This design was run with modified .lib files in place of the original ASAP7 PDK's. Gate delays, capacitances and power were changed (see the excerpt below), so these are not the results of the original ASAP7. The PDK's .lef, .gds and wire RC files are unchanged.

[src/rtl/load_store_unit_if.sv]
// Bundles the CPU request/response handshake and the data-memory port of the
// load/store unit. The LSU uses the slave modport; the CPU/memory side uses master.
interface load_store_unit_if;
  logic        req_valid;
  logic        req_ready;
  logic        req_we;
  logic [2:0]  req_funct3;
  logic [31:0] req_addr;
  logic [31:0] req_wdata;

  logic        resp_valid;
  logic [31:0] resp_rdata;
  logic        resp_misaligned;

  logic        mem_we;
  logic [31:0] mem_waddr;
  logic [31:0] mem_raddr;
  logic [31:0] mem_wdata;
  logic [31:0] mem_rdata;

  modport master (
    output req_valid, req_we, req_funct3, req_addr, req_wdata, mem_rdata,
    input  req_ready, resp_valid, resp_rdata, resp_misaligned,
    input  mem_we, mem_waddr, mem_raddr, mem_wdata
  );

  modport slave (
    input  req_valid, req_we, req_funct3, req_addr, req_wdata, mem_rdata,
    output req_ready, resp_valid, resp_rdata, resp_misaligned,
    output mem_we, mem_waddr, mem_raddr, mem_wdata
  );
endinterface

[src/rtl/load_store_unit.sv]
// RV32 load/store unit: byte/halfword/word loads and stores against a 1-cycle
// registered-read memory. Define LSU_MISALIGN_CHECK_EN to fault misaligned accesses.
//
// state   | meaning
// --------+-----------------------------------------------------------
// IDLE    | ready for a request; latches it on accept
// READ    | memory read address presented
// DATA    | read data valid; load extract or sub-word merge + write
// WRITE   | full-word store written
// RESP    | one-cycle completion pulse
module load_store_unit #(
  parameter int unsigned MEM_SIZE = 1024
) (
  input logic              clk,
  input logic              rst,
  load_store_unit_if.slave bus
);

  localparam logic [2:0] S_IDLE  = 3'd0;
  localparam logic [2:0] S_READ  = 3'd1;
  localparam logic [2:0] S_DATA  = 3'd2;
  localparam logic [2:0] S_WRITE = 3'd3;
  localparam logic [2:0] S_RESP  = 3'd4;

  if (MEM_SIZE == 0) begin : g_size_check
    $error("load_store_unit: MEM_SIZE must be nonzero");
  end

  logic [2:0]  state;
  logic        we_q;
  logic [2:0]  funct3_q;
  logic [31:0] addr_q;
  logic [31:0] wdata_q;
  logic [31:0] rdata_q;
  logic        misaligned_q;

  logic        req_legal;
  logic        req_misaligned;
  logic [31:0] req_addr_eff;
  logic [1:0]  req_size;

  always_comb begin
    req_size     = bus.req_funct3[1:0];
    req_addr_eff = bus.req_addr;
    if (bus.req_we)
      req_legal = (bus.req_funct3 == 3'b000) || (bus.req_funct3 == 3'b001) ||
                  (bus.req_funct3 == 3'b010);
    else
      req_legal = (bus.req_funct3 == 3'b000) || (bus.req_funct3 == 3'b001) ||
                  (bus.req_funct3 == 3'b010) || (bus.req_funct3 == 3'b100) ||
                  (bus.req_funct3 == 3'b101);
`ifdef LSU_MISALIGN_CHECK_EN
    req_misaligned = req_legal &&
                     (((req_size == 2'b01) && bus.req_addr[0]) ||
                      ((req_size == 2'b10) && (bus.req_addr[1:0] != 2'b00)));
`else
    // Misaligned accesses are silently aligned down to their natural boundary.
    req_misaligned = 1'b0;
    if (req_size == 2'b01)
      req_addr_eff[0] = 1'b0;
    else if (req_size == 2'b10)
      req_addr_eff[1:0] = 2'b00;
`endif
  end

  logic [4:0]  lane_shift;
  logic [31:0] rdata_shifted;
  logic [31:0] load_data;
  logic [31:0] store_mask;
  logic [31:0] store_merged;

  always_comb begin
    lane_shift    = {addr_q[1:0], 3'b000};
    rdata_shifted = bus.mem_rdata >> lane_shift;
    case (funct3_q)
      3'b000:  load_data = {{24{rdata_shifted[7]}}, rdata_shifted[7:0]};
      3'b001:  load_data = {{16{rdata_shifted[15]}}, rdata_shifted[15:0]};
      3'b100:  load_data = {24'd0, rdata_shifted[7:0]};
      3'b101:  load_data = {16'd0, rdata_shifted[15:0]};
      default: load_data = bus.mem_rdata;
    endcase
    store_mask   = (funct3_q[0] ? 32'h0000_FFFF : 32'h0000_00FF) << lane_shift;
    store_merged = (bus.mem_rdata & ~store_mask) | ((wdata_q << lane_shift) & store_mask);
  end

  always_ff @(posedge clk or posedge rst) begin
    if (rst) begin
      state        <= S_IDLE;
      we_q         <= 1'b0;
      funct3_q     <= 3'b000;
      addr_q       <= 32'd0;
      wdata_q      <= 32'd0;
      rdata_q      <= 32'd0;
      misaligned_q <= 1'b0;
    end else begin
      case (state)
        S_IDLE: begin
          if (bus.req_valid) begin
            we_q     <= bus.req_we;
            funct3_q <= bus.req_funct3;
            addr_q   <= req_addr_eff;
            wdata_q  <= bus.req_wdata;
            if (!req_legal || req_misaligned) begin
              state        <= S_RESP;
              rdata_q      <= 32'd0;
              misaligned_q <= req_misaligned;
            end else if (bus.req_we && (req_size == 2'b10)) begin
              state <= S_WRITE;
            end else begin
              state <= S_READ;
            end
          end
        end
        S_READ: state <= S_DATA;
        S_DATA: begin
          state        <= S_RESP;
          rdata_q      <= we_q ? 32'd0 : load_data;
          misaligned_q <= 1'b0;
        end
        S_WRITE: begin
          state        <= S_RESP;
          rdata_q      <= 32'd0;
          misaligned_q <= 1'b0;
        end
        S_RESP:  state <= S_IDLE;
        default: state <= S_IDLE;
      endcase
    end
  end

  assign bus.req_ready       = (state == S_IDLE);
  assign bus.resp_valid      = (state == S_RESP);
  assign bus.resp_rdata      = rdata_q;
  assign bus.resp_misaligned = misaligned_q;

  assign bus.mem_we    = (state == S_WRITE) || ((state == S_DATA) && we_q);
  assign bus.mem_raddr = {addr_q[31:2], 2'b00};
  assign bus.mem_waddr = {addr_q[31:2], 2'b00};
  assign bus.mem_wdata = (state == S_WRITE) ? wdata_q : store_merged;

endmodule

[src/flat_wrapper.sv]
// flat-port wrapper written by rule: the top's interface ports become plain ports
module load_store_unit_flat 
#(
  parameter int unsigned MEM_SIZE = 1024
)
  (clk, rst, bus_req_valid, bus_req_we, bus_req_funct3, bus_req_addr, bus_req_wdata, bus_mem_rdata, bus_req_ready, bus_resp_valid, bus_resp_rdata, bus_resp_misaligned, bus_mem_we, bus_mem_waddr, bus_mem_raddr, bus_mem_wdata);
  load_store_unit_if bus_i ();
  input logic clk;
  input logic rst;
  input wire logic [$bits(bus_i.req_valid)-1:0] bus_req_valid;
  input wire logic [$bits(bus_i.req_we)-1:0] bus_req_we;
  input wire logic [$bits(bus_i.req_funct3)-1:0] bus_req_funct3;
  input wire logic [$bits(bus_i.req_addr)-1:0] bus_req_addr;
  input wire logic [$bits(bus_i.req_wdata)-1:0] bus_req_wdata;
  input wire logic [$bits(bus_i.mem_rdata)-1:0] bus_mem_rdata;
  output wire logic [$bits(bus_i.req_ready)-1:0] bus_req_ready;
  output wire logic [$bits(bus_i.resp_valid)-1:0] bus_resp_valid;
  output wire logic [$bits(bus_i.resp_rdata)-1:0] bus_resp_rdata;
  output wire logic [$bits(bus_i.resp_misaligned)-1:0] bus_resp_misaligned;
  output wire logic [$bits(bus_i.mem_we)-1:0] bus_mem_we;
  output wire logic [$bits(bus_i.mem_waddr)-1:0] bus_mem_waddr;
  output wire logic [$bits(bus_i.mem_raddr)-1:0] bus_mem_raddr;
  output wire logic [$bits(bus_i.mem_wdata)-1:0] bus_mem_wdata;
  assign bus_i.req_valid = bus_req_valid;
  assign bus_i.req_we = bus_req_we;
  assign bus_i.req_funct3 = bus_req_funct3;
  assign bus_i.req_addr = bus_req_addr;
  assign bus_i.req_wdata = bus_req_wdata;
  assign bus_i.mem_rdata = bus_mem_rdata;
  assign bus_req_ready = bus_i.req_ready;
  assign bus_resp_valid = bus_i.resp_valid;
  assign bus_resp_rdata = bus_i.resp_rdata;
  assign bus_resp_misaligned = bus_i.resp_misaligned;
  assign bus_mem_we = bus_i.mem_we;
  assign bus_mem_waddr = bus_i.mem_waddr;
  assign bus_mem_raddr = bus_i.mem_raddr;
  assign bus_mem_wdata = bus_i.mem_wdata;
  load_store_unit #(.MEM_SIZE(MEM_SIZE)) u_core (.clk(clk), .rst(rst), .bus(bus_i));
endmodule
[config.mk]
export PLATFORM = asap7
export DESIGN_NAME = load_store_unit_flat
export DESIGN_NICKNAME = d
export VERILOG_FILES = /design/src/rtl/load_store_unit_if.sv /design/src/rtl/load_store_unit.sv /design/src/flat_wrapper.sv
export SDC_FILE = /design/constraint.sdc
export NUM_CORES = 1
export LEC_CHECK = 0
export BUFFER_PORTS_ARGS = -buffer_cell BUFx2_ASAP7_75t_R
export CORE_ASPECT_RATIO = 1.2
export CORE_MARGIN = 2
export CORE_UTILIZATION = 35
export CORNER = TC
export CTS_BUF_LIST = BUFx4_ASAP7_75t_R BUFx8_ASAP7_75t_R
export CTS_CLUSTER_DIAMETER = 8
export CTS_CLUSTER_SIZE = 8
export DETAILED_ROUTE_END_ITERATION = 6
export GPL_ROUTABILITY_DRIVEN = 0
export GPL_TIMING_DRIVEN = 0
export SETUP_SLACK_MARGIN = 15.0
export SYNTH_ARGS = -nofsm -noshare
export SYNTH_HDL_FRONTEND = slang
export SYNTH_SLANG_ARGS = --single-unit
export TC_NLDM_LIB_FILES = /design/modified/asap7sc7p5t_AO_RVT_TT_nldm_211120.lib /design/modified/asap7sc7p5t_INVBUF_RVT_TT_nldm_220122.lib /design/modified/asap7sc7p5t_OA_RVT_TT_nldm_211120.lib /design/modified/asap7sc7p5t_SIMPLE_RVT_TT_nldm_211120.lib /design/modified/asap7sc7p5t_SEQ_RVT_TT_nldm_220123.lib
[constraint.sdc]
# times in ps, capacitances in fF
create_clock -name clk -period 280 [get_ports clk]
set_input_delay 56 -clock clk [delete_from_list [all_inputs] [get_ports clk]]
set_output_delay 56 -clock clk [all_outputs]
set_load 2 [all_outputs]
[asap7_excerpts/config.mk]
# Excerpt of asap7/config.mk
# A value set with ?= is a default, which the design's own settings replace.
export DONT_USE_CELLS          = *x1p*_ASAP7* *xp*_ASAP7*
export DONT_USE_CELLS          += SDF* ICG*
export PLACE_DENSITY ?= 0.60
export MIN_ROUTING_LAYER       ?= M2
export MIN_CLK_ROUTING_LAYER   ?= M4
export MAX_ROUTING_LAYER       ?= M7
[asap7_excerpts/tech.lef]
# Excerpt of asap7/lef/asap7_tech_1x_201209.lef
LAYER M1
  TYPE ROUTING ;
  DIRECTION VERTICAL ;
  PITCH 0.036 ;
  WIDTH 0.018 ;
END M1
LAYER M2
  TYPE ROUTING ;
  DIRECTION HORIZONTAL ;
  WIDTH 0.018 ;
  PITCH 0.045 0.036 ;
END M2
LAYER M3
  TYPE ROUTING ;
  DIRECTION VERTICAL ;
  PITCH 0.036 ;
  WIDTH 0.018 ;
END M3
LAYER M4
  TYPE ROUTING ;
  DIRECTION HORIZONTAL ;
  PITCH 0.048 ;
  WIDTH 0.024 ;
END M4
LAYER M5
  TYPE ROUTING ;
  DIRECTION VERTICAL ;
  PITCH 0.048 ;
  WIDTH 0.024 ;
END M5
LAYER M6
  TYPE ROUTING ;
  DIRECTION HORIZONTAL ;
  PITCH 0.064 ;
  WIDTH 0.032 ;
END M6
LAYER M7
  TYPE ROUTING ;
  DIRECTION VERTICAL ;
  PITCH 0.064 ;
  WIDTH 0.032 ;
  TYPE ROUTING ;
  DIRECTION VERTICAL ;
END M7
# Excerpt of asap7/lef/asap7sc7p5t_28_R_1x_220121a.lef
SITE asap7sc7p5t
  CLASS CORE ;
  SIZE 0.054 BY 0.270 ;
END asap7sc7p5t
[asap7_excerpts/setRC.tcl]
# Excerpt of asap7/setRC.tcl
# Resistance in kohm and capacitance in fF, per um of wire. Final timing uses extracted values instead.
set_layer_rc -layer M2 -resistance 4.62311E-02 -capacitance 1.84542E-01
set_layer_rc -layer M3 -resistance 3.63251E-02 -capacitance 1.53955E-01
set_layer_rc -layer M4 -resistance 2.03083E-02 -capacitance 1.89434E-01
set_layer_rc -layer M5 -resistance 1.93005E-02 -capacitance 1.71593E-01
set_layer_rc -layer M6 -resistance 1.18619E-02 -capacitance 1.76146E-01
set_layer_rc -layer M7 -resistance 1.25311E-02 -capacitance 1.47030E-01
set_wire_rc -signal -resistance 3.23151E-02 -capacitance 1.73323E-01
set_wire_rc -clock -resistance 5.13971E-02 -capacitance 1.44549E-01
[asap7_excerpts/modified/cells.lib]
/* modified .lib: these are not the original PDK's values */
/* Excerpt of the modified library that the flow read. Cells: for some kinds of gate, the type with
   the most instances after synthesis. It also covers part of the worst setup path after synthesis.
   Some of that path's arcs have their delay table, with only the index points near the path's slews
   and loads. Of an arc's conditions, only those that set its delay on the path are kept. The other
   tables are samples, cut to their first index points. All files have the units and conditions of
   the first. Everything else is left out. */
/* /design/modified/asap7sc7p5t_AO_RVT_TT_nldm_211120.lib (modified) */
library (asap7sc7p5t_AO_RVT_TT_nldm_211120) {
  delay_model : table_lookup;
  capacitive_load_unit (1,ff);
  leakage_power_unit : "1pW";
  time_unit : "1ps";
  voltage_unit : "1V";
  nom_voltage : 0.7;
  lu_table_template (delay_template_7x7_x1) {
    variable_1 : input_net_transition;
    variable_2 : total_output_net_capacitance;
  }
  cell (AO21x1_ASAP7_75t_R) {
    area : 0.08748;
    leakage_power () {
      value : 211.119;
    }
    pin (Y) {
      direction : output;
      function : "(A1 * A2) + (B)";
      timing () {
        related_pin : "A1";
        timing_sense : positive_unate;
        timing_type : combinational;
        cell_rise (delay_template_7x7_x1) {
          index_1 ("5, 10, 20");
          index_2 ("0.72, 1.44");
          values ( \
            "8.91911, 10.6697", \
            "9.51175, 11.2615", \
            "10.6004, 12.352" \
          );
        }
      }
    }
    pin (A1) {
      direction : input;
      capacitance : 0.422579;
      rise_capacitance : 0.422579;
      fall_capacitance : 0.416084;
    }
    pin (A2) {
      direction : input;
      capacitance : 0.433215;
      rise_capacitance : 0.433215;
      fall_capacitance : 0.432904;
    }
    pin (B) {
      direction : input;
      capacitance : 0.43376;
      rise_capacitance : 0.429028;
      fall_capacitance : 0.43376;
    }
  }
}
/* /design/modified/asap7sc7p5t_INVBUF_RVT_TT_nldm_220122.lib (modified) */
library (asap7sc7p5t_INVBUF_RVT_TT_nldm_211120) {
  lu_table_template (delay_template_7x7_x1) {
    variable_1 : input_net_transition;
    variable_2 : total_output_net_capacitance;
  }
  power_lut_template (power_template_7x7_x1) {
    variable_1 : input_transition_time;
    variable_2 : total_output_net_capacitance;
  }
  cell (BUFx2_ASAP7_75t_R) {
    area : 0.0729;
    leakage_power () {
      value : 274.216;
    }
    pin (Y) {
      direction : output;
      function : "A";
      timing () {
        related_pin : "A";
        timing_sense : positive_unate;
        timing_type : combinational;
        cell_rise (delay_template_7x7_x1) {
          index_1 ("5, 10, 20");
          index_2 ("1.44, 2.88");
          values ( \
            "13.5399, 16.1908", \
            "14.9612, 17.5564", \
            "17.5441, 20.1569" \
          );
        }
      }
      internal_power () {
        related_pin : "A";
        rise_power (power_template_7x7_x1) {
          index_1 ("5, 10");
          index_2 ("1.44, 2.88, 5.76");
          values ( \
            "0.119917, 0.125652, 0.13083", \
            "0.117402, 0.122661, 0.128525" \
          );
        }
      }
    }
    pin (A) {
      direction : input;
      capacitance : 0.475508;
      rise_capacitance : 0.475508;
      fall_capacitance : 0.475465;
    }
  }
  cell (INVx1_ASAP7_75t_R) {
    area : 0.04374;
    leakage_power () {
      value : 76.2266;
    }
    pin (Y) {
      direction : output;
      function : "!A";
      timing () {
        related_pin : "A";
        timing_sense : negative_unate;
        timing_type : combinational;
        cell_rise (delay_template_7x7_x1) {
          index_1 ("5, 10, 20");
          index_2 ("0.72, 1.44");
          values ( \
            "4.3515, 6.19999", \
            "5.4806, 7.31802", \
            "7.30372, 9.61922" \
          );
        }
      }
    }
    pin (A) {
      direction : input;
      capacitance : 0.68812;
      rise_capacitance : 0.68812;
      fall_capacitance : 0.687808;
    }
  }
}
/* /design/modified/asap7sc7p5t_OA_RVT_TT_nldm_211120.lib (modified) */
library (asap7sc7p5t_OA_RVT_TT_nldm_211120) {
  lu_table_template (delay_template_7x7_x1) {
    variable_1 : input_net_transition;
    variable_2 : total_output_net_capacitance;
  }
  power_lut_template (power_template_7x7_x1) {
    variable_1 : input_transition_time;
    variable_2 : total_output_net_capacitance;
  }
  cell (OA21x2_ASAP7_75t_R) {
    area : 0.10206;
    leakage_power () {
      value : 245.394;
    }
    pin (Y) {
      direction : output;
      function : "(A1 * B) + (A2 * B)";
      timing () {
        related_pin : "B";
        timing_sense : positive_unate;
        timing_type : combinational;
        when : "(A1 * !A2)";
        cell_rise (delay_template_7x7_x1) {
          index_1 ("10, 20");
          index_2 ("1.44, 2.88");
          values ( \
            "18.1254, 21.0295", \
            "19.9336, 22.833" \
          );
        }
      }
      internal_power () {
        related_pin : "B";
        when : "(!A1 * A2)";
        rise_power (power_template_7x7_x1) {
          index_1 ("5, 10");
          index_2 ("1.44, 2.88, 5.76");
          values ( \
            "0.111561, 0.116952, 0.122422", \
            "0.109182, 0.114411, 0.120021" \
          );
        }
      }
    }
    pin (A1) {
      direction : input;
      capacitance : 0.410466;
      rise_capacitance : 0.404887;
      fall_capacitance : 0.410466;
    }
    pin (A2) {
      direction : input;
      capacitance : 0.432819;
      rise_capacitance : 0.432104;
      fall_capacitance : 0.432819;
    }
    pin (B) {
      direction : input;
      capacitance : 0.423764;
      rise_capacitance : 0.423764;
      fall_capacitance : 0.418182;
    }
  }
}
/* /design/modified/asap7sc7p5t_SIMPLE_RVT_TT_nldm_211120.lib (modified) */
library (asap7sc7p5t_SIMPLE_RVT_TT_nldm_211120) {
  lu_table_template (delay_template_7x7_x1) {
    variable_1 : input_net_transition;
    variable_2 : total_output_net_capacitance;
  }
  cell (AND2x2_ASAP7_75t_R) {
    area : 0.08748;
    leakage_power () {
      value : 334.023;
    }
    pin (Y) {
      direction : output;
      function : "(A * B)";
      timing () {
        related_pin : "A";
        timing_sense : positive_unate;
        timing_type : combinational;
        cell_rise (delay_template_7x7_x1) {
          index_1 ("5, 10");
          index_2 ("1.44, 2.88");
          values ( \
            "12.3616, 14.6411", \
            "13.1322, 15.4048" \
          );
        }
      }
    }
    pin (A) {
      direction : input;
      capacitance : 0.372161;
      rise_capacitance : 0.372161;
      fall_capacitance : 0.361979;
    }
    pin (B) {
      direction : input;
      capacitance : 0.405268;
      rise_capacitance : 0.405039;
      fall_capacitance : 0.405268;
    }
  }
  cell (NAND2x1_ASAP7_75t_R) {
    area : 0.08748;
    leakage_power () {
      value : 153.276;
    }
    pin (Y) {
      direction : output;
      function : "(!A) + (!B)";
      timing () {
        related_pin : "B";
        timing_sense : negative_unate;
        timing_type : combinational;
        cell_rise (delay_template_7x7_x1) {
          index_1 ("5, 10, 20");
          index_2 ("0.72, 1.44, 2.88, 5.76");
          values ( \
            "5.21978, 7.11921, 10.7533, 17.8715", \
            "6.30044, 8.16453, 11.8062, 18.9672", \
            "8.25121, 10.4035, 14.0439, 21.1732" \
          );
        }
      }
    }
    pin (A) {
      direction : input;
      capacitance : 0.910968;
      rise_capacitance : 0.910968;
      fall_capacitance : 0.877653;
    }
    pin (B) {
      direction : input;
      capacitance : 0.911105;
      rise_capacitance : 0.909736;
      fall_capacitance : 0.911105;
    }
  }
  cell (NOR3x1_ASAP7_75t_R) {
    area : 0.16038;
    leakage_power () {
      value : 142.403;
    }
    pin (Y) {
      direction : output;
      function : "(!A * !B * !C)";
      timing () {
        related_pin : "A";
        timing_sense : negative_unate;
        timing_type : combinational;
        cell_rise (delay_template_7x7_x1) {
          index_1 ("5, 10, 20");
          index_2 ("0.72, 1.44");
          values ( \
            "6.78088, 8.99181", \
            "7.77747, 10.0497", \
            "9.55111, 12.1642" \
          );
        }
      }
    }
    pin (A) {
      direction : input;
      capacitance : 1.0132;
      rise_capacitance : 1.0132;
      fall_capacitance : 1.01083;
    }
    pin (B) {
      direction : input;
      capacitance : 0.984222;
      rise_capacitance : 0.944767;
      fall_capacitance : 0.984222;
    }
    pin (C) {
      direction : input;
      capacitance : 0.951104;
      rise_capacitance : 0.907483;
      fall_capacitance : 0.951104;
    }
  }
  cell (OR2x2_ASAP7_75t_R) {
    area : 0.08748;
    leakage_power () {
      value : 181.725;
    }
    pin (Y) {
      direction : output;
      function : "(A) + (B)";
      timing () {
        related_pin : "A";
        timing_sense : positive_unate;
        timing_type : combinational;
        cell_rise (delay_template_7x7_x1) {
          index_1 ("5, 10");
          index_2 ("1.44, 2.88");
          values ( \
            "9.71885, 11.491", \
            "10.6455, 12.4261" \
          );
        }
      }
    }
    pin (A) {
      direction : input;
      capacitance : 0.410441;
      rise_capacitance : 0.401321;
      fall_capacitance : 0.410441;
    }
    pin (B) {
      direction : input;
      capacitance : 0.421819;
      rise_capacitance : 0.421819;
      fall_capacitance : 0.420843;
    }
  }
  cell (TIEHIx1_ASAP7_75t_R) {
    area : 0.04374;
    leakage_power () {
      value : 1.50815;
    }
    pin (H) {
      direction : output;
      function : "1";
    }
  }
  cell (XNOR2x2_ASAP7_75t_R) {
    area : 0.16038;
    leakage_power () {
      value : 290.941;
    }
    pin (Y) {
      direction : output;
      function : "(A * B) + (!A * !B)";
      timing () {
        related_pin : "A";
        timing_sense : positive_unate;
        timing_type : combinational;
        when : "B";
        cell_rise (delay_template_7x7_x1) {
          index_1 ("5, 10, 20");
          index_2 ("1.44, 2.88, 5.76");
          values ( \
            "12.5127, 14.6244, 18.2508", \
            "13.1724, 15.2839, 18.911", \
            "14.457, 16.5614, 20.1751" \
          );
        }
      }
    }
    pin (A) {
      direction : input;
      capacitance : 0.787851;
      rise_capacitance : 0.784398;
      fall_capacitance : 0.787851;
    }
    pin (B) {
      direction : input;
      capacitance : 0.761682;
      rise_capacitance : 0.761682;
      fall_capacitance : 0.676974;
    }
  }
}
/* /design/modified/asap7sc7p5t_SEQ_RVT_TT_nldm_220123.lib (modified) */
library (asap7sc7p5t_SEQ_RVT_TT_nldm_220123) {
  lu_table_template (delay_template_7x7) {
    variable_1 : input_net_transition;
    variable_2 : total_output_net_capacitance;
  }
  power_lut_template (passive_power_template_7x1) {
    variable_1 : input_transition_time;
  }
  cell (DFFASRHQNx1_ASAP7_75t_R) {
    area : 0.37908;
    leakage_power () {
      value : 556.911;
    }
    pin (QN) {
      direction : output;
      function : "IQN";
      timing () {
        related_pin : "CLK";
        timing_sense : non_unate;
        timing_type : rising_edge;
        cell_fall (delay_template_7x7) {
          index_1 ("5, 10, 20");
          index_2 ("1.44, 2.88, 5.76");
          values ( \
            "52.3197, 60.4945, 72.5808", \
            "53.8721, 62.0509, 74.1371", \
            "56.8952, 65.0756, 77.1639" \
          );
        }
      }
    }
    pin (CLK) {
      direction : input;
      capacitance : 0.416609;
      rise_capacitance : 0.416609;
      fall_capacitance : 0.414986;
      internal_power () {
        when : "(!D * !RESETN * !SETN * !QN)";
        rise_power (passive_power_template_7x1) {
          index_1 ("5, 10, 20");
          values ( \
            "0.218951, 0.216569, 0.212567" \
          );
        }
      }
    }
    pin (D) {
      direction : input;
      capacitance : 0.505511;
      rise_capacitance : 0.505511;
      fall_capacitance : 0.50288;
    }
    pin (RESETN) {
      direction : input;
      capacitance : 0.665811;
      rise_capacitance : 0.665811;
      fall_capacitance : 0.663592;
    }
    pin (SETN) {
      direction : input;
      capacitance : 0.971505;
      rise_capacitance : 0.969516;
      fall_capacitance : 0.971505;
    }
    ff (IQN,IQNN) {
      clear : "!SETN";
      clocked_on : "CLK";
      next_state : "!D";
      preset : "!RESETN";
    }
  }
}
The following results are with the modified .lib, not the original.
After elaboration in Yosys (flattened, before gate mapping)
Index checks and enable logic that the tools add are counted.
{ "classes": {"addsub": 0, "magnitude_cmp": 0, "shift": 3, "div_mod_pow": 0, "mux": 18, "n_eq_ne": 15, "bitwise": 4, "n_mul": 0, "n_reduce_logical": 16} }
{ "ops": {"columns": ["operator", "count"], "rows": [
  ["$mux 32", 4],
  ["$pmux 32 s4", 1],
  ["$pmux 32 s3", 1],
  ["$and 32x32->32", 2],
  ["$shl 32x5->32", 2],
  ["$not 32->32", 1],
  ["$or 32x32->32", 1],
  ["$shr 32x5->16", 1],
  ["$mux 16", 1],
  ["$eq 3x3->1 const B", 5],
  ["$eq 3x1->1 const B", 3],
  ["$eq 3x2->1 const B", 3],
  ["$logic_not 3->1", 3],
  ["$pmux 3 s3", 1],
  ["$mux 3", 2],
  ["$reduce_and 3->1", 2],
  ["$logic_or 1x1->1", 5],
  ["$mux 1", 5],
  ["$mux 2", 2],
  ["$ne 2x2->1 const B", 2],
  ["$reduce_bool 3->1", 1],
  ["$eq 2x1->1 const B", 1],
  ["$eq 2x2->1 const B", 1],
  ["$logic_and 1x1->1", 2],
  ["other kinds (4)", 4]
]} }
{ "word_totals": {"register_bits": 104, "latch_bits": 0, "memories": 0, "rom_bits": 0, "elab_cells": 63, "ram_bits": 0, "out_inout_bits": 132} }

Depth between registers and ports, before layout
{ "logic_depth": {"word_depth": 9, "ltp_mapped": 8, "depth_no_buf": 5} }

Worst setup path before layout
OpenSTA, ideal clock, no wires.
{ "synth_timing": {"kind": "reg-to-output", "startpoint": "reg u_core.addr_q[1]", "endpoint": "out bus_mem_wdata[6]", "arrival_time_ps": 180.0, "required_time_ps": 224.0, "path_stages_with_launch": 8, "setup_slack_ps": 44.0, "path_cell_list": "DFFASRHQNx1 -> BUFx6f -> NAND2x1 -> NAND2x1 -> BUFx2 -> NAND2x1 -> OA21x2 -> BUFx2"} }
{ "synth_via": {"elab_chain_len": 5, "elab_cells_between_ends": 7} }
{ "synth_rtl": {"columns": ["item", "line_no", "rtl"], "rows": [
  ["from (decl)", "load_store_unit.sv:32", "logic [31:0] addr_q;"],
  ["from (signal assigned)", "load_store_unit.sv:101", "addr_q <= req_addr_eff;"],
  ["$shl 32x5->32", "load_store_unit.sv:82", "store_mask = (funct3_q[0] ? 32'h0000_FFFF : 32'h0000_00FF) << lane_shift;"],
  ["$not 32->32", "load_store_unit.sv:83", "store_merged = (bus.mem_rdata & ~store_mask) | ((wdata_q << lane_shift) & store_mask);"],
  ["$and 32x32->32", "load_store_unit.sv:83", null],
  ["$or 32x32->32 *", "load_store_unit.sv:83", null],
  ["$mux 32 *", "load_store_unit.sv:139", "assign bus.mem_wdata = (state == S_WRITE) ? wdata_q : store_merged;"],
  ["to (decl)", "flat_wrapper.sv:23", "output wire logic [$bits(bus_i.mem_wdata)-1:0] bus_mem_wdata;"]
]} }
Every way passes the cells marked *; elsewhere a longest branch is shown, timed or not.

Worst setup path after layout
{ "layout_timing": {"startpoint": "reg u_core.addr_q[0]", "endpoint": "out bus_mem_wdata[22]"} }
The elaborated chain is that of the path after synthesis.

Use of the excerpt's cells after synthesis
{ "synth_cells_by_type": {"columns": ["cell_type", "count", "total_area_um2"], "rows": [
  ["BUFx2", 193, 14.070],
  ["DFFASRHQNx1", 103, 39.045],
  ["OA21x2", 84, 8.573],
  ["INVx1", 82, 3.587],
  ["NAND2x1", 57, 4.986],
  ["OR2x2", 55, 4.811],
  ["AO21x1", 40, 3.499],
  ["AND2x2", 30, 2.624],
  ["NOR3x1", 2, 0.321],
  ["XNOR2x2", 1, 0.160],
  ["TIEHIx1", 1, 0.044],
  ["types not in the excerpt (20)", 178, 20.179],
  ["total", 826, 101.900]
]} }

Worst setup path after synthesis, arc by arc
OpenSTA, ideal clock, no wires.
{ "synth_launch": {"kind": "reg-to-output", "launch_clk_at_ps": 0.0} }
{ "synth_arcs": {"columns": ["cell_type", "arc", "edges", "input_transition_ps", "output_load_fF", "arc_delay_ps", "out_arrival_ps"], "rows": [
  ["DFFASRHQNx1", "CLK -> QN", "rise -> fall", 0.0, 3.32, 60.8, 60.8],
  ["BUFx6f", "A -> Y", "fall -> fall", 36.8, 4.50, 21.8, 82.6],
  ["NAND2x1", "B -> Y", "fall -> rise", 8.5, 4.36, 15.2, 97.8],
  ["NAND2x1", "A -> Y", "rise -> fall", 30.4, 5.94, 17.9, 115.7],
  ["BUFx2", "A -> Y", "fall -> fall", 25.4, 5.28, 26.0, 141.7],
  ["NAND2x1", "B -> Y", "fall -> rise", 17.7, 0.42, 6.9, 148.6],
  ["OA21x2", "B -> Y", "rise -> rise", 10.8, 0.48, 16.3, 165.0],
  ["BUFx2", "A -> Y", "rise -> rise", 6.5, 2.00, 15.0, 180.0]
]} }
{ "synth_path_end": {"arrival_time_ps": 180.0, "required_time_ps": 224.0, "setup_slack_ps": 44.0} }

The following results are with the modified .lib, not the original.
==> metrics.md <==
| Metric | Value |
|---|---|
| Worst min path class | primary input to asynchronous set/reset pin |
| CTS Buf Count | 9 |
| Remaining DRCs | 0 |
| Worst-Margin Slew | 76.43 ps |
| CP Launch Type | flop |
| Final Non-Filler Cells | 1343 |
| Clock sinks | just over 100 |
| CP Max Fanout | 8 |
| Remaining antenna violation count | 0 |
| Reg2Reg Capture Point | u_core.bus.resp_rdata[30] |
| CP Data Required Time | about 220 ps |
| RSZ-0062 raised after global routing | yes |
| Grt total ovfl | 0 |
| Share of cells above drive strength 1 | between 50% and 60% |
| Final Hold Viols | 0 |
| Pre-CTS setup slack | 19.07 ps |
| Die area | 444.2 µm² |
| Initial DRC Count | 95 |
| Final min period | approximately 290 ps |
| First-pass GRT wire length | between 4 and 5 mm |
| Std-Cell Rows | about 70 |
| Final Cycle Share | 103.2% |
| Core ar. | around 280 µm² |
| I/O Pins | approximately 240 |
| # diodes | 0 |
| Reg2Reg Depth | 10 |
| Root buffer cell | BUFx4 |
| Vias in the first global route | 7559 |
| CTS tree | built |
| Die X | roughly 20 µm |
| Fmax | approximately 3500 MHz |
| Sequential area share after synthesis | 38.32% |
| Warnings from Yosys | 1 |
| Area after DPL | ~130 µm² |
| DR WL/cell | 2.262 µm |
| Most frequent cells after synthesis | BUFx2 (193), DFFASRHQNx1 (103), OA21x2 (84) |
| Clock latency on the worst-skew pair | 51 ps |
| #FFs+latches synth | between 100 and 150 |
| Mean Syn Cell Area | around 0.12 µm² |
| Leakage | 203.3 nW |
| Die Ht | roughly 23 µm |
| Fill cells | ~1600 |
| Cells after synthesis | between 800 and 900 |
| Vias per inst | around 6.1 |
| Final Cell Area | between 100 and 150 µm² |
| Final WL | slightly above 3 mm |
| Top cells by area, synth | DFFASRHQNx1 (38%), BUFx2 (14%), OA21x2 (8.4%) |
| Largest net degree at the start of global routing | about 50 |
| Initial Util | roughly 36% |
| Asr flop ratio synth | 100.0% |
| DR pass1 iterations | 4 |
| Clk_skew | roughly 3.5 ps |
| Yosys top cell area share | roughly two fifths |
| Cell Area, Synth | a little over 100 µm² |
| Max Cap Viol | 0 |
| Leading register cell type out of synthesis | DFFASRHQNx1 |
| Register-to-register setup slack | 50 ps |
| Outcome | finished with violations |
| Clock tree buffer depth | 2 |
| # port buffers | 229 |
| VDD IR max | about 3500 µV |
| Total GRT Usage | 8.138% |
| Nets | 1305 |
| Slew margin rel. | about 76% |
| Slew Viols, Final | 0 |
| CP Class | flop to output pin |
| Synth area leader | DFFASRHQNx1 |
| Post-DP HPWL | 2.493 mm |
| Final setup fails | 32 |
| Worst Slack Setup Final | -8.909 ps |
| Most instantiated library cell after synthesis | BUFx2 |
| Crit path DAT | roughly 230 ps |
| Via count | about 8000 |
| CTS clk-pin slew, worst paths | 24 ps |
| Synth unique cells | 31 |
| Power per cell area | between 15000 and 20000 nW/µm² |
| Worst r2r src | u_core.addr_q[0] |
| Failing checks | setup timing |
| # placed instances | 1299 |
| P&R area growth vs syn | 33.14% |
| # H-tree levels | 3 |
| Crit. End Element | output pin |
[per-layer routing]
metal	wire (µm)	share of wire, %	vias to the layer above	global-route usage [%]
M1	-	-	3178	-
M2	1074	35	4401	16.37
M3	1357	45	507	15.35
M4	425	14	113	5.278
M5	180	5.9	0	3.153
M6	0	0	0	0
M7	0	0	-	0
[repair_timing]
action,CTS,global route
setup buffers,20,3
setup endpoints to repair,32,32
pin swaps,11,8
resized for setup,110,8
cloned,5,0
hold endpoints to repair,7,0
hold buffers,1,0
[cell families after synthesis]
group | after synthesis | share of synthesized area [%]
simple gates | 177 | 15.44
flops | 103 | 38.32
compound gates | 232 | 25.33
xor+xnor | 1 | 0.1574
buf+inv | 311 | 20.68
other cells | 2 | 0.08585
[worst max-delay path, cell delays in order, from the launching register on]
cell	delay (ps)
DFFASRHQNx1	59
BUFx3	22
NOR2x2	10
AND2x4	14
OR2x6	14
OA211x2	24
AO21x1	12
BUFx3	13
BUFx6f	12
[power breakdown]
part	total, W	switching [W]	leakage (nW)	internal, W
registers	0.000566	0.0000925	34.5	0.000473
logic	0.00139	0.000681	165	0.000712
clock network	0.000198	0.000139	3.45	0.0000591
total	0.00216	0.000912	203	0.00124
[final cells by class]
class	count	area, µm²	share of cell area, %
multi-input cells	411	42.25	31.14
flip-flops and latches	103	39.05	28.78
repair buffers	259	22.22	16.38
plain buffers	227	18.21	13.42
tie cells	108	4.724	3.482
well taps	136	3.966	2.923
inverters	83	3.689	2.719
clock buffers	11	1.196	0.8812
clock inverters	5	0.3645	0.2687
[cells in the final DEF (no fill, tap or decap), drive strengths merged, types with 2 or more instances in the layout]
cell type  netlist  layout
AND2            30      31
AND3             8       8
AND4             3       3
AND5             2       2
AO21            40      40
AO22            17      17
AO32             8       8
AOI21           18      18
AOI211           2       2
AOI22           14      14
BUF            228     497
DFFASRHQN      103     103
INV             83      88
NAND2           57      57
NOR2             2       2
NOR3             2       2
OA21            84      84
OA211           33      33
OA22             7       7
OAI21            7       7
OR2             55      55
OR3             18      18
TIEHI            1     103
TIELO            1       5
[sequential cells by signal (all words and copies together), names as in the netlist]
| register | count |
|---|---|
| u_core.addr_q | 32 |
| u_core.state | 3 |
| u_core.funct3_q | 3 |
| u_core.bus.resp_rdata | 32 |
| u_core.we_q | 1 |
| u_core.wdata_q | 32 |
[per-stage QoR]
stage,setup TNS [ps],hold WS (ps),power [W],util [%]
finish,-182.1,13.90,0.002157,47.68
global route,-455.9,10.59,0.002265,47.68
CTS,-176.2,11.53,0.002162,47.44
detailed placement,0,58.67,0.001817,44.93
global placement,-4.652,61.34,0.001810,44.70
floorplan,0,65.55,0.001478,-
[how the worst max path moves through the flow]
stage | slack (ps) | end | depth (start not counted) | startpoint
2_1_floorplan | 44 | bus_mem_wdata[6] | 7 | u_core.addr_q[1]
3_3_place_gp | -0.8 | u_core.bus.resp_rdata[17] | 2 | rst
3_5_place_dp | 19 | bus_mem_wdata[14] | 8 | u_core.addr_q[0]
4_1_cts | -9 | bus_mem_wdata[22] | 8 | u_core.addr_q[0]
5_1_grt | -17 | bus_mem_wdata[18] | 8 | u_core.addr_q[0]
6_report | -9 | bus_mem_wdata[22] | 8 | u_core.addr_q[0]
No activity file was read; power rests on OpenSTA's default activity.
